[src/rtl/rng_clt_normal.sv]
// Approximate standard-normal generator: sums N_UNIF successive 24-bit LFSR
// uniforms, subtracts N_UNIF/2 and presents the signed Q8.24 result via valid/ready.
//
// state | meaning
// ACCUM | consuming one uniform per en cycle, building the sum
// HOLD  | sample presented on rand_q8_24, waiting for out_ready
module rng_clt_normal #(
    parameter int unsigned N_UNIF       = 12,
    parameter logic [23:0] DEFAULT_SEED = 24'h000001
) (
    input  logic        clk,
    input  logic        reset,
    input  logic        en,
    input  logic        seed_load,
    input  logic [23:0] seed,
    input  logic        out_ready,
    output logic        out_valid,
    output logic [31:0] rand_q8_24
);

    localparam int          CNT_W  = $clog2(N_UNIF + 1);
    localparam int          ACC_W  = 24 + CNT_W;
    localparam logic [31:0] OFFSET = 32'(N_UNIF) << 23;

    typedef enum logic {
        ACCUM = 1'b0,
        HOLD  = 1'b1
    } state_t;

    state_t             state_q;
    logic [23:0]        lfsr_q;
    logic [23:0]        lfsr_d;
    logic [23:0]        seed_safe;
    logic [ACC_W-1:0]   acc_q;
    logic [CNT_W-1:0]   cnt_q;
    logic               valid_q;
    logic [31:0]        rand_q;
    logic [31:0]        rand_d;
    logic               last_unif;

    // x^24 + x^23 + x^22 + x^17 + 1, Fibonacci form
    assign lfsr_d    = {lfsr_q[22:0], lfsr_q[23] ^ lfsr_q[22] ^ lfsr_q[21] ^ lfsr_q[16]};
    assign seed_safe = (seed == 24'h000000) ? 24'h000001 : seed;
    assign last_unif = (cnt_q == CNT_W'(N_UNIF - 1));
    // Modulo-2^32 subtraction yields the same low 32 bits as the 33-bit form.
    assign rand_d    = 32'(acc_q) + 32'(lfsr_q) - OFFSET;

    always_ff @(posedge clk or posedge reset) begin
        if (reset) begin
            state_q <= ACCUM;
            lfsr_q  <= DEFAULT_SEED;
            acc_q   <= '0;
            cnt_q   <= '0;
            valid_q <= 1'b0;
            rand_q  <= 32'h0;
        end else if (seed_load) begin
            state_q <= ACCUM;
            lfsr_q  <= seed_safe;
            acc_q   <= '0;
            cnt_q   <= '0;
            valid_q <= 1'b0;
        end else begin
            case (state_q)
                ACCUM: begin
                    if (en) begin
                        lfsr_q <= lfsr_d;
                        if (last_unif) begin
                            rand_q  <= rand_d;
                            valid_q <= 1'b1;
                            acc_q   <= '0;
                            cnt_q   <= '0;
                            state_q <= HOLD;
                        end else begin
                            acc_q <= acc_q + ACC_W'(lfsr_q);
                            cnt_q <= cnt_q + CNT_W'(1);
                        end
                    end
                end
                HOLD: begin
                    if (valid_q && out_ready) begin
                        valid_q <= 1'b0;
                        state_q <= ACCUM;
                    end
                end
                default: state_q <= ACCUM;
            endcase
        end
    end

    assign out_valid  = valid_q;
    assign rand_q8_24 = rand_q;

endmodule

[config.mk]
export PLATFORM = asap7
export DESIGN_NAME = rng_clt_normal
export DESIGN_NICKNAME = d
export VERILOG_FILES = /design/src/rtl/rng_clt_normal.sv
export SDC_FILE = /design/constraint.sdc
export NUM_CORES = 1
export LEC_CHECK = 0
export BUFFER_PORTS_ARGS = -buffer_cell BUFx2_ASAP7_75t_R
export CAP_MARGIN = 20
export CORE_MARGIN = 1
export CORE_UTILIZATION = 44
export CORNER = BC
export CTS_CLUSTER_SIZE = 8
export DETAILED_ROUTE_END_ITERATION = 7
export GPL_TIMING_DRIVEN = 0
export PLACE_DENSITY = 0.68
export SYNTH_ARGS = -nofsm -noshare
export SYNTH_HDL_FRONTEND = slang
export SYNTH_SLANG_ARGS = --single-unit
[constraint.sdc]
# times in ps, capacitances in fF
create_clock -name clk -period 549 [get_ports clk]
set_input_delay 82.35 -clock clk [delete_from_list [all_inputs] [get_ports clk]]
set_output_delay 82.35 -clock clk [all_outputs]
set_load 1 [all_outputs]
; ---- Word level (Yosys, flattened, before mapping)
; Cells that the tools add are included.
[classes]
addsub = 4
mul = 0
n_div = 0
order_cmp = 0
eq_ne = 5
shifts = 0
n_mux = 22
bitwise = 5
n_reduce_logical = 6
[op_table]
columns = cell, n
row1 = $mux 28, 4
row2 = $mux 24, 4
row3 = $sub 29x27->30 const B, 1
row4 = $add 28x24->29, 1
row5 = $add 28x24->28, 1
row6 = $logic_not 24->1, 1
row7 = $mux 4, 4
row8 = $mux 1, 8
row9 = $ne 3x3->1 const B, 2
row10 = $add 4x1->4 const B, 1
row11 = $eq 4x4->1 const B, 1
row12 = $pmux 1 s2, 2
row13 = $reduce_and 4->1, 1
row14 = $ne 3x2->1 const B, 1
row15 = $reduce_and 3->1, 1
row16 = $xor 1x1->1, 3
row17 = $ne 2x2->1 const B, 1
row18 = $not 1->1, 2
row19 = $reduce_and 2->1, 1
row20 = $reduce_bool 2->1, 1
row21 = $logic_and 1x1->1, 1
[totals]
regBits = 90
latch_bits = 0
ram_bits = 0
mem_bits_ro = 0
inputBits = 29
out_inout_bits = 33
wordCells = 48
memories = 0

; ---- Depth between registers and ports, before layout
; Gate-level depths: netlist (run 1).
[depth]
ltp_word = 6
depth_mapped = 11
depth_no_buf = 10

; ---- Least setup slack after synthesis (run 1)
; No wires, ideal clock.
[synth_path]
path_type = register -> register
from = register lfsr_q[0]
to = register rand_q[24], in the netlist rand_q8_24[24]
setup_ps = 14.7
t_arrival_ps = 280.2
t_required_ps = 534.3
path_slack_ps = 254.1
path_stages_with_launch = 12
path_buffers = 1
synth_period_minus_slack_ps = 294.9
cell_sequence = DFFASRHQNx1 > BUFx2 > NOR2x1 > FAx1 > MAJx2 > OA211x2 > OR5x1 > OA211x2 > OA21x2 > OA21x2 > XOR2x2 > OA21x2
[synth_via]
elab_chain_cells = 2
[synth_rtl]
columns = element, line_no
row1 = from (decl), 31  ; logic [23:0] lfsr_q;
row2 = from (signal assigned), 58  ; lfsr_q <= seed_safe;
row3 = from (signal assigned), 66  ; lfsr_q <= lfsr_d;
row4 = $add 28x24->29, 46  ; assign rand_d = 32'(acc_q) + 32'(lfsr_q) - OFFSET;
row5 = $sub 29x27->30, 46
row6 = to (signal assigned), 68  ; rand_q <= rand_d;
row7 = to (decl), 37  ; logic [31:0] rand_q;
; No other way between the ends.
; A chain may end at the register's enable or synchronous reset.

; ---- Final worst setup path (run 1)
; Same ends and word-level chain as after synthesis.

==> results_dict.tcl, run 1 <==
set metrics [dict create \
    p_switching_w 0.0003613 \
    synthesis.area_um2 91.56 \
    nFillCells 1150 \
    viasPerCell 7.019 \
    slew_violations 0 \
    crit_arrival_ps 354 \
    clk_pin_slew_worst_paths_ps 22 \
    rsz0062_at_grt "no" \
    grt_util_m2 0.2173 \
    cp_max_fo 6 \
    pwr-share-clk 0.177 \
    synth_warnings 1 \
    worstSetupPathType "flip-flop to flip-flop" \
    status "finished, final reports clean" \
    grt_use_m4 0.01772 \
    period_share 0.5788 \
    cts_tree "done" \
    postSynthCellCount 663 \
    leakagePower_nw 60.24 \
    h-tree-depth 3 \
    synth_seq_cells 87 \
    vias 6556 \
    comb_power_share 0.553 \
    top_usage_layer "M2" \
    grt_start_max_net_pins 40 \
    post-synth-top-area-fraction 0.3602 \
    avgSynthCellArea_um2 0.1381 \
    layout_commonest_cell "BUFx2" \
    grt_use_total 0.09177 \
    cts-root-buf "BUFx4" \
    io_pins 62 \
    synthToLayoutAreaGrowth_pct 15.10 \
    synthArstFlopShare 1.000 \
    cp-start-kind "flip-flop" \
    synth.area.top_cells "DFFASRHQNx1, XNOR2x2, AO21x1" \
    p_sw_frac 0.3966 \
    maxSlewHeadroom 0.7562 \
    clock_path_buffers 2 \
    gr-total-overflow 0 \
    dieWidth_um 16.43 \
    drv_cap 0 \
    skew_ps 4.166 \
    dr.pass1.iters 4 \
    grt_pass1_wl_um 3070 \
    grt_pass1_vias 5923 \
    die_h_um 16.43 \
    ant_nets 0 \
    dp_hpwl_um 1533 \
    numCtsBuffers 9 \
    irDropWorstVdd_mv 2.474 \
    synth_cell_types 39 \
    synth-main-ff-cell "DFFASRHQNx1" \
    cp.required_ps 585 \
    p_per_area_nw_per_um2 8644 \
    portBuffers 61 \
    dieArea_um2 269.8 \
    place.gp.congestion 0.5800 \
    max_freq_mhz 3147 \
    yosysSeqAreaShare 0.3602 \
    diodes 0 \
    seq_power_share 0.270 \
    drt_wl_total_um 1980 \
    cts-resized-gates 0 \
    finalSetupViolations 0 \
    numClockSinks 87 \
    min_path_type "input pin to async pin" \
    layout_common_cells "BUFx2, DFFASRHQNx1, TIEHIx1, INVx1, AO21x1" \
    start_util 0.4455 \
    yosys.area.top_type "DFFASRHQNx1" \
    postCtsHoldBufs 0 \
    final_nets 853 \
    wl_per_cell_um 2.120 \
    period_needed_ps 317.8 \
    fin_setup_tns_ps 0 \
    postCtsSetupBuffers 0 \
    drt_iter0_drc 147 \
    finalHoldViolCount 0 \
    worst_slack_ps 231.2 \
    multi_input_area_um2 51.37 \
    drc 0 \
    core_area_um2 205.5 \
    regArea_um2 32.98 \
    num_rows 53 \
    place_ws_ps 235.6 \
    use_m3 0.1885 \
    tightest_slew_ps 78.02 \
    clk_latency_ps 50 \
    drive_above_1_share 0.4155 \
    crit_path_end_kind "flip-flop" \
    p_int_w 0.0005496 \
]
-- state kept, by name (all words and copies together), names as in the netlist --
register and flops:
state_q 1, acc_q 28, lfsr_q 24, rand_q8_24 29
out_valid 1, cnt_q 4
-- routing by layer --
metal	wire length [µm]	vias to the layer above	share of wire
M4	149	52	0.075
M7	0	-	0
M2	784	3698	0.40
M6	0	0	0
M3	986	326	0.50
M1	-	2480	-
M5	59	0	0.030
-- worst max-delay path, cell delays in order (launching register included) --
cell,delay (ps)
DFFASRHQNx1,41
BUFx2,22
NOR2x1,13
FAx1,22
MAJx2,28
OA211x2,26
OR5x1,29
OA211x2,31
OA21x2,23
OA21x2,26
XOR2x2,27
OA21x2,15
-- synth_stat cells, types with 16 or more instances --
library cell and n:
AND2x2 30, AO21x1 62, AOI21x1 16, BUFx2 39
DFFASRHQNx1 87, INVx1 71, MAJx2 18, NAND2x1 53
OA211x2 31, OA21x2 42, OAI21x1 21, OR2x2 16
XNOR2x2 34, XOR2x2 31
-- final timing paths --
kind	startpoint	to	slack (ps)	depth (start not counted)
max	lfsr_q[0]	rand_q8_24[24]	231	11
min	reset	acc_q[21]	37	2
max reg2reg	lfsr_q[0]	rand_q8_24[24]	231	11
min reg2reg	rand_q8_24[25]	rand_q8_24[25]	39	1
max in group asynchronous	reset	lfsr_q[0]	429	4
min in group clk	rand_q8_24[25]	rand_q8_24[25]	39	1
-- power by group through the flow --
| stage | clock network, W | registers [W] | logic [W] |
|---|---|---|---|
| finish | 0.000161 | 0.000246 | 0.000504 |
| detailed placement | 0 | 0.000252 | 0.000502 |
| global route | 0.000170 | 0.000248 | 0.000524 |
| floorplan | 0 | 0.000248 | 0.000452 |
| global placement | 0 | 0.000253 | 0.000500 |
| CTS | 0.000163 | 0.000246 | 0.000504 |
-- stage by stage --
stage	hold WS [ps]	total power [W]	utilization	instance area (µm²)	std cells
CTS	35.85	0.0009133	0.5127	105.4	934
floorplan	37.25	0.0007002	-	95.32	749
detailed placement	38.66	0.0007539	0.5036	103.5	918
global placement	38.45	0.0007522	0.5004	102.9	916
global route	33.79	0.0009428	0.5127	105.4	934
finish	36.89	0.0009110	0.5127	105.4	934
-- layout make-up --
class                   count  area share
plain buffers              52     0.03860
clock buffers              13     0.01494
clock inverters             3    0.002767
inverters                  71     0.02961
multi-input cells         452      0.4874
flip-flops and latches     87      0.3130
well taps                 106     0.02933
tie cells                  87     0.03611
repair buffers             63     0.04828
-- logic make-up after synthesis --
kind of cell | after synthesis | share of synthesized area
adder cells (fa/ha/maj) | 19 | 0.02803
AND/OR/NAND/NOR | 154 | 0.1540
AO/OA/AOI/OAI | 210 | 0.2575
flip-flops | 87 | 0.3602
other | 1 | 0.0004777
buffers and inverters | 123 | 0.07834
XOR/XNOR | 69 | 0.1215
No activity file was read; power rests on OpenSTA's default activity.
==> inputs of run 2 (changes only) <==
Clock period 549 ps to 303 ps, I/O delays scaled along.
==> run 2 against run 1 <==
Sequential power grew 80%. Total power grew 84%. Die area is the same. Via count grew 1.6%. Highest routed layer unchanged.
==> results_dict.tcl, run 2 (synthesis gave the netlist of run 1 again) <==
set metrics [dict create \
    grt_pass1_wl_um 3087 \
    leakagePower_nw 61.55 \
    drv_cap 0 \
    period_share 0.9785 \
    nFillCells 1153 \
    h-tree-depth 3 \
    dieWidth_um 16.43 \
    place.gp.congestion 0.5800 \
    drive_above_1_share 0.4243 \
    viasPerCell 7.046 \
    vias 6658 \
    power.total_w 0.001673 \
    tightest_slew_ps 74.66 \
    numClockSinks 87 \
    grt_start_max_net_pins 40 \
    synthToLayoutAreaGrowth_pct 16.27 \
    ant_nets 0 \
    die_h_um 16.43 \
    pwr-share-clk 0.175 \
    slew_violations 0 \
    status "finished, final reports clean" \
    worst_slack_ps 6.512 \
    drc 0 \
    fin_setup_tns_ps 0 \
    maxSlewHeadroom 0.7667 \
    dieArea_um2 269.8 \
    diodes 0 \
    crit_path_frequent_cell "OA21x2" \
    num_rows 53 \
    gr-total-overflow 0 \
    irDropWorstVdd_mv 4.494 \
    rsz0062_at_grt "no" \
    hold-worst-slack_ps 4.855 \
    largest_register_ffs 29 \
    min_path_type "input pin to flip-flop" \
    p_switching_w 0.0006610 \
    max_freq_mhz 3373 \
    cp_max_fo 4 \
    io_pins 62 \
    cp-start-kind "flip-flop" \
    p_int_w 0.001012 \
    seq_power_share 0.264 \
    placed_cells 918 \
    skew_ps 4.785 \
    crit_path_end_kind "flip-flop" \
    cpPeakStageDelay_ps 42 \
    period_needed_ps 296.5 \
    hold_depth 2 \
    layout_commonest_cell "BUFx2" \
    clk_pin_slew_worst_paths_ps 23 \
    dr.pass1.iters 4 \
    wl_per_cell_um 2.110 \
    dp_hpwl_um 1533 \
    layout_common_cells "BUFx2, DFFASRHQNx1, TIEHIx1, INVx1, AO21x1" \
    critPathSlowestCell "DFFASRHQNx1" \
    r2r_cells 12 \
    finalHoldViolCount 0 \
    crit_chain "BUFx3, NOR2x2, FAx1, MAJx2, OA211x2, OR5x1, OA211x2, OA21x2, OA21x2, BUFx3, OAI21x1, OA21x2" \
    p_per_area_nw_per_um2 15720 \
    clock_path_buffers 2 \
    fin_cells 945 \
    clk_latency_ps 51 \
    cp.required_ps 339 \
    grt_use_total 0.09232 \
    numCtsBuffers 9 \
    drt_wl_total_um 1994 \
    finalSetupViolations 0 \
    cts_tree "done" \
    rrSetupSlack_ps 7 \
    core_area_um2 205.5 \
    comb_power_share 0.561 \
    place_ws_ps -10.36 \
    start_util 0.4455 \
    worstSetupPathType "flip-flop to flip-flop" \
    cts-root-buf "BUFx4" \
    crit_arrival_ps 332 \
    p_sw_frac 0.3950 \
    portBuffers 61 \
    drt_iter0_drc 162 \
    final_nets 864 \
    grt_pass1_vias 5983 \
]
## run 2: final timing paths
path                                       end      startpoint
worst max-delay path                 acc_q[24]       lfsr_q[0]
worst min-delay path                lfsr_q[15]        seed[15]
worst max register to register       acc_q[24]       lfsr_q[0]
worst min register to register  rand_q8_24[25]  rand_q8_24[25]
max in group asynchronous            lfsr_q[0]           reset
min in group asynchronous            acc_q[21]           reset
## run 2: metal layers
| layer | vias to the layer above | global-route usage | routed length [µm] |
|---|---|---|---|
| M1 | 2503 | - | - |
| M2 | 3797 | 0.2173 | 791 |
| M3 | 306 | 0.1910 | 1002 |
| M4 | 52 | 0.01757 | 145 |
| M5 | 0 | 0.02436 | 56 |
| M6 | 0 | 0 | 0 |
| M7 | - | 0 | 0 |
## run 2: layout make-up
type / count / area (µm²) / share of cell area
plain buffers: 52 / 4.082 / 0.03835
flip-flops and latches: 87 / 32.98 / 0.3098
clock buffers: 13 / 1.575 / 0.01479
well taps: 106 / 3.091 / 0.02903
clock inverters: 3 / 0.2916 / 0.002739
multi-input cells: 452 / 51.42 / 0.4830
tie cells: 87 / 3.805 / 0.03574
repair buffers: 74 / 6.094 / 0.05724
inverters: 71 / 3.120 / 0.02931
## run 2: critical path: cells and delay by family (launching register included)
family / cells / cell delay [ps]
buf+inv: 2 / 33
simple gates: 2 / 34
compound gates: 6 / 127
fa+ha+maj: 2 / 44
flops: 1 / 42
## run 2: what timing repair did
action	CTS	global route
pin swaps	7	4
endpoints found under the hold margin	9	0
gates resized for setup	2	0
setup buffers	9	1
setup endpoints to repair	6	5
hold buffers	1	0
## run 2: power groups by stage
stage / clock [W] / sequential [W] / combinational, W
2_1_floorplan: 0 / 0.000450 / 0.000818
3_3_place_gp: 0 / 0.000458 / 0.000905
3_5_place_dp: 0 / 0.000456 / 0.000910
4_1_cts: 0.000296 / 0.000443 / 0.000937
5_1_grt: 0.000309 / 0.000446 / 0.000976
6_report: 0.000292 / 0.000442 / 0.000938
## run 2: stage by stage
stage               utilization  cell area, µm²
floorplan                     -           95.32
global placement         0.5004           102.9
detailed placement       0.5036           103.5
CTS                      0.5175           106.4
global route             0.5179           106.5
finish                   0.5179           106.5
==> inputs of run 3 (changes only) <==
Settings changed: ABC_AREA set to 1.
==> run 3 against run 2 <==
Die area increased by 3.3%. Global-route usage decreased by 0.83 points. Wire length decreased by 4.8%. Total power decreased by 29%. Sequential cell count unchanged. Clock power decreased by 12%. Sequential share of layout area decreased by 0.69 points. Worst setup slack improved by 41 ps. First-iteration DRC count decreased by 31%. Largest power group unchanged.
==> results_dict.tcl, run 3 <==
set metrics [dict create \
    comb_power_share 0.452 \
    drive_above_1_share 0.2653 \
    die_h_um 16.69 \
    irDropWorstVdd_mv 4.528 \
    finalHoldViolCount 0 \
    max_freq_mhz 3911 \
    place.gp.congestion 0.5656 \
    skew_ps 3.784 \
    min_path_type "input pin to flip-flop" \
    p_per_area_nw_per_um2 10930 \
    fin_util 0.5104 \
    synth_compound_area_frac 0.2323 \
    gr-total-overflow 0 \
    crit_path_end_kind "flip-flop" \
    clock_path_buffers 2 \
    num_rows 54 \
    cts_tree "done" \
    dr.pass1.iters 4 \
    yosys.area.top_type "DFFASRHQNx1" \
    status "finished, final reports clean" \
    cp_max_fo 4 \
    clk_pin_slew_worst_paths_ps 22 \
    clk_latency_ps 50 \
    numCtsBuffers 9 \
    dieWidth_um 16.69 \
    diodes 0 \
    period_share 0.8440 \
    synth_warnings 1 \
    p_int_w 0.0006589 \
    wl_per_cell_um 1.889 \
    grt_pass1_wl_um 2982 \
    postCtsHoldBufs 0 \
    worstSetupPathType "flip-flop to flip-flop" \
    yosys-top-cells-count "INVx1, DFFASRHQNx1, NOR2x1" \
    p_sw_frac 0.4466 \
    postCtsSetupBuffers 0 \
    yosysMostFrequentCell "INVx1" \
    h-tree-depth 3 \
    finalSetupViolations 0 \
    viasPerCell 6.532 \
    numClockSinks 87 \
    drc 0 \
    grt_use_total 0.08400 \
    crit_arrival_ps 292 \
    start_util 0.4451 \
    cp-start-kind "flip-flop" \
    synth-main-ff-cell "DFFASRHQNx1" \
    post-synth-top-area-fraction 0.3473 \
    synth.area.top_cells "DFFASRHQNx1, NOR2x1, AOI21x1" \
    layout_commonest_cell "INVx1" \
    layout_common_cells "INVx1, DFFASRHQNx1, TIEHIx1, NOR2x1, BUFx2" \
    synthToLayoutAreaGrowth_pct 14.68 \
    cts-resized-gates 0 \
    tightest_slew_ps 88.29 \
    placed_cells 989 \
    io_pins 62 \
    avgSynthCellArea_um2 0.1295 \
    slew_violations 0 \
    synth_xor_area_frac 0.09335 \
    synth_cell_types 36 \
    rsz0062_at_grt "no" \
    grt_start_max_net_pins 41 \
    synthesis.area_um2 94.96 \
    pwr-share-clk 0.217 \
    final_nets 922 \
    grt_pass1_vias 5942 \
    synth_seq_cells 87 \
    postSynthCellCount 733 \
    seq_power_share 0.331 \
    cts-root-buf "BUFx4" \
    ant_nets 0 \
    dp_hpwl_um 1607 \
    drv_cap 0 \
    drt_wl_total_um 1898 \
    synthAdderAreaFrac 0.007677 \
    yosysSeqAreaShare 0.3473 \
    core_area_um2 213.4 \
    vias 6565 \
    maxSlewHeadroom 0.7241 \
    drt_iter0_drc 112 \
    dieArea_um2 278.6 \
    portBuffers 60 \
    synth_comb_area_leader "simple AND/OR/NAND/NOR gates" \
    period_needed_ps 255.7 \
    cp.required_ps 340 \
    largest_register_ffs 29 \
    leakagePower_nw 58.66 \
    p_switching_w 0.0005317 \
    synthSimpleGateAreaFrac 0.2323 \
    fin_cells 1005 \
    synthArstFlopShare 1.000 \
    rrSetupSlack_ps 47 \
]
[run 3: cell count changes after synthesis, sizes merged, moves of 33 or more]
cell,change
NOR2,+84
AO21,-36
INV,+73
OAI21,+33
OA21,-39
AOI21,+45
[run 3: final timing paths]
check | end | cells after the start | startpoint
max in group asynchronous | acc_q[27] | 3 | reset
hold / removal | lfsr_q[0] | 3 | seed[0]
hold reg to reg | rand_q8_24[14] | 1 | rand_q8_24[14]
setup reg to reg | acc_q[25] | 12 | lfsr_q[0]
setup / recovery | acc_q[25] | 12 | lfsr_q[0]
min in group asynchronous | lfsr_q[16] | 2 | reset
[run 3: power by group through the flow]
stage          sequential, W  clock, W  combinational, W
2_1_floorplan       0.000398         0          0.000476
3_3_place_gp        0.000404         0          0.000532
3_5_place_dp        0.000403         0          0.000539
4_1_cts             0.000394  0.000262          0.000539
5_1_grt             0.000397  0.000275          0.000561
6_report            0.000394  0.000258          0.000539
[run 3: cell type report]
class                   instances  area (µm²)
repair buffers                 62       5.016
fillers                      1218       104.5
inverters                     144       6.459
well taps                     108       3.149
tie cells                      87       3.805
clock inverters                 7       1.079
plain buffers                  23       1.779
clock buffers                   9      0.9185
multi-input cells             478       53.71
flip-flops and latches         87       32.98
[run 3: critical path, cell delays in order, from the launching register on]
cell and delay [ps]:
DFFASRHQNx1 59, NOR2x1 16, FAx1 19, INVx1 18, NAND2x1 20, NOR2x1 12
OAI21x1 15, OAI21x1 19, NAND2x1 20, NAND3x1 13, NOR2x2 13, NAND2x2 8
NAND2x2 7
[run 3: logic make-up (layout without fill, tap and decap cells)]
| kind of cell | Yosys count | in the layout |
|---|---|---|
| AO/OA/AOI/OAI | 187 | 187 |
| flip-flops | 87 | 87 |
| other | 1 | 87 |
| adder cells (fa/ha/maj) | 5 | 5 |
| buffers and inverters | 167 | 245 |
| XOR/XNOR | 55 | 55 |
| AND/OR/NAND/NOR | 231 | 231 |
[run 3: metrics by stage]
step	setup WS, ps	total power (W)	area (µm²)	setup TNS [ps]	hold slack, ps
floorplan	29.48	0.0008745	98.72	0	36.90
global placement	-40.94	0.0009364	106.2	-40.94	38.37
detailed placement	52.98	0.0009415	106.9	0	39.21
CTS	47.81	0.001195	108.9	0	3.647
global route	37.13	0.001233	108.9	0	2.746
finish	47.28	0.001191	108.9	0	4.555
[run 3: routing by layer]
layer	global-route usage	vias to the layer above	wire, µm	part of all wire
M7	0	-	0	0
M6	0	0	0	0
M5	0.01649	0	32	0.017
M4	0.02010	36	138	0.073
M3	0.1706	300	938	0.49
M2	0.2021	3673	788	0.42
M1	-	2556	-	-
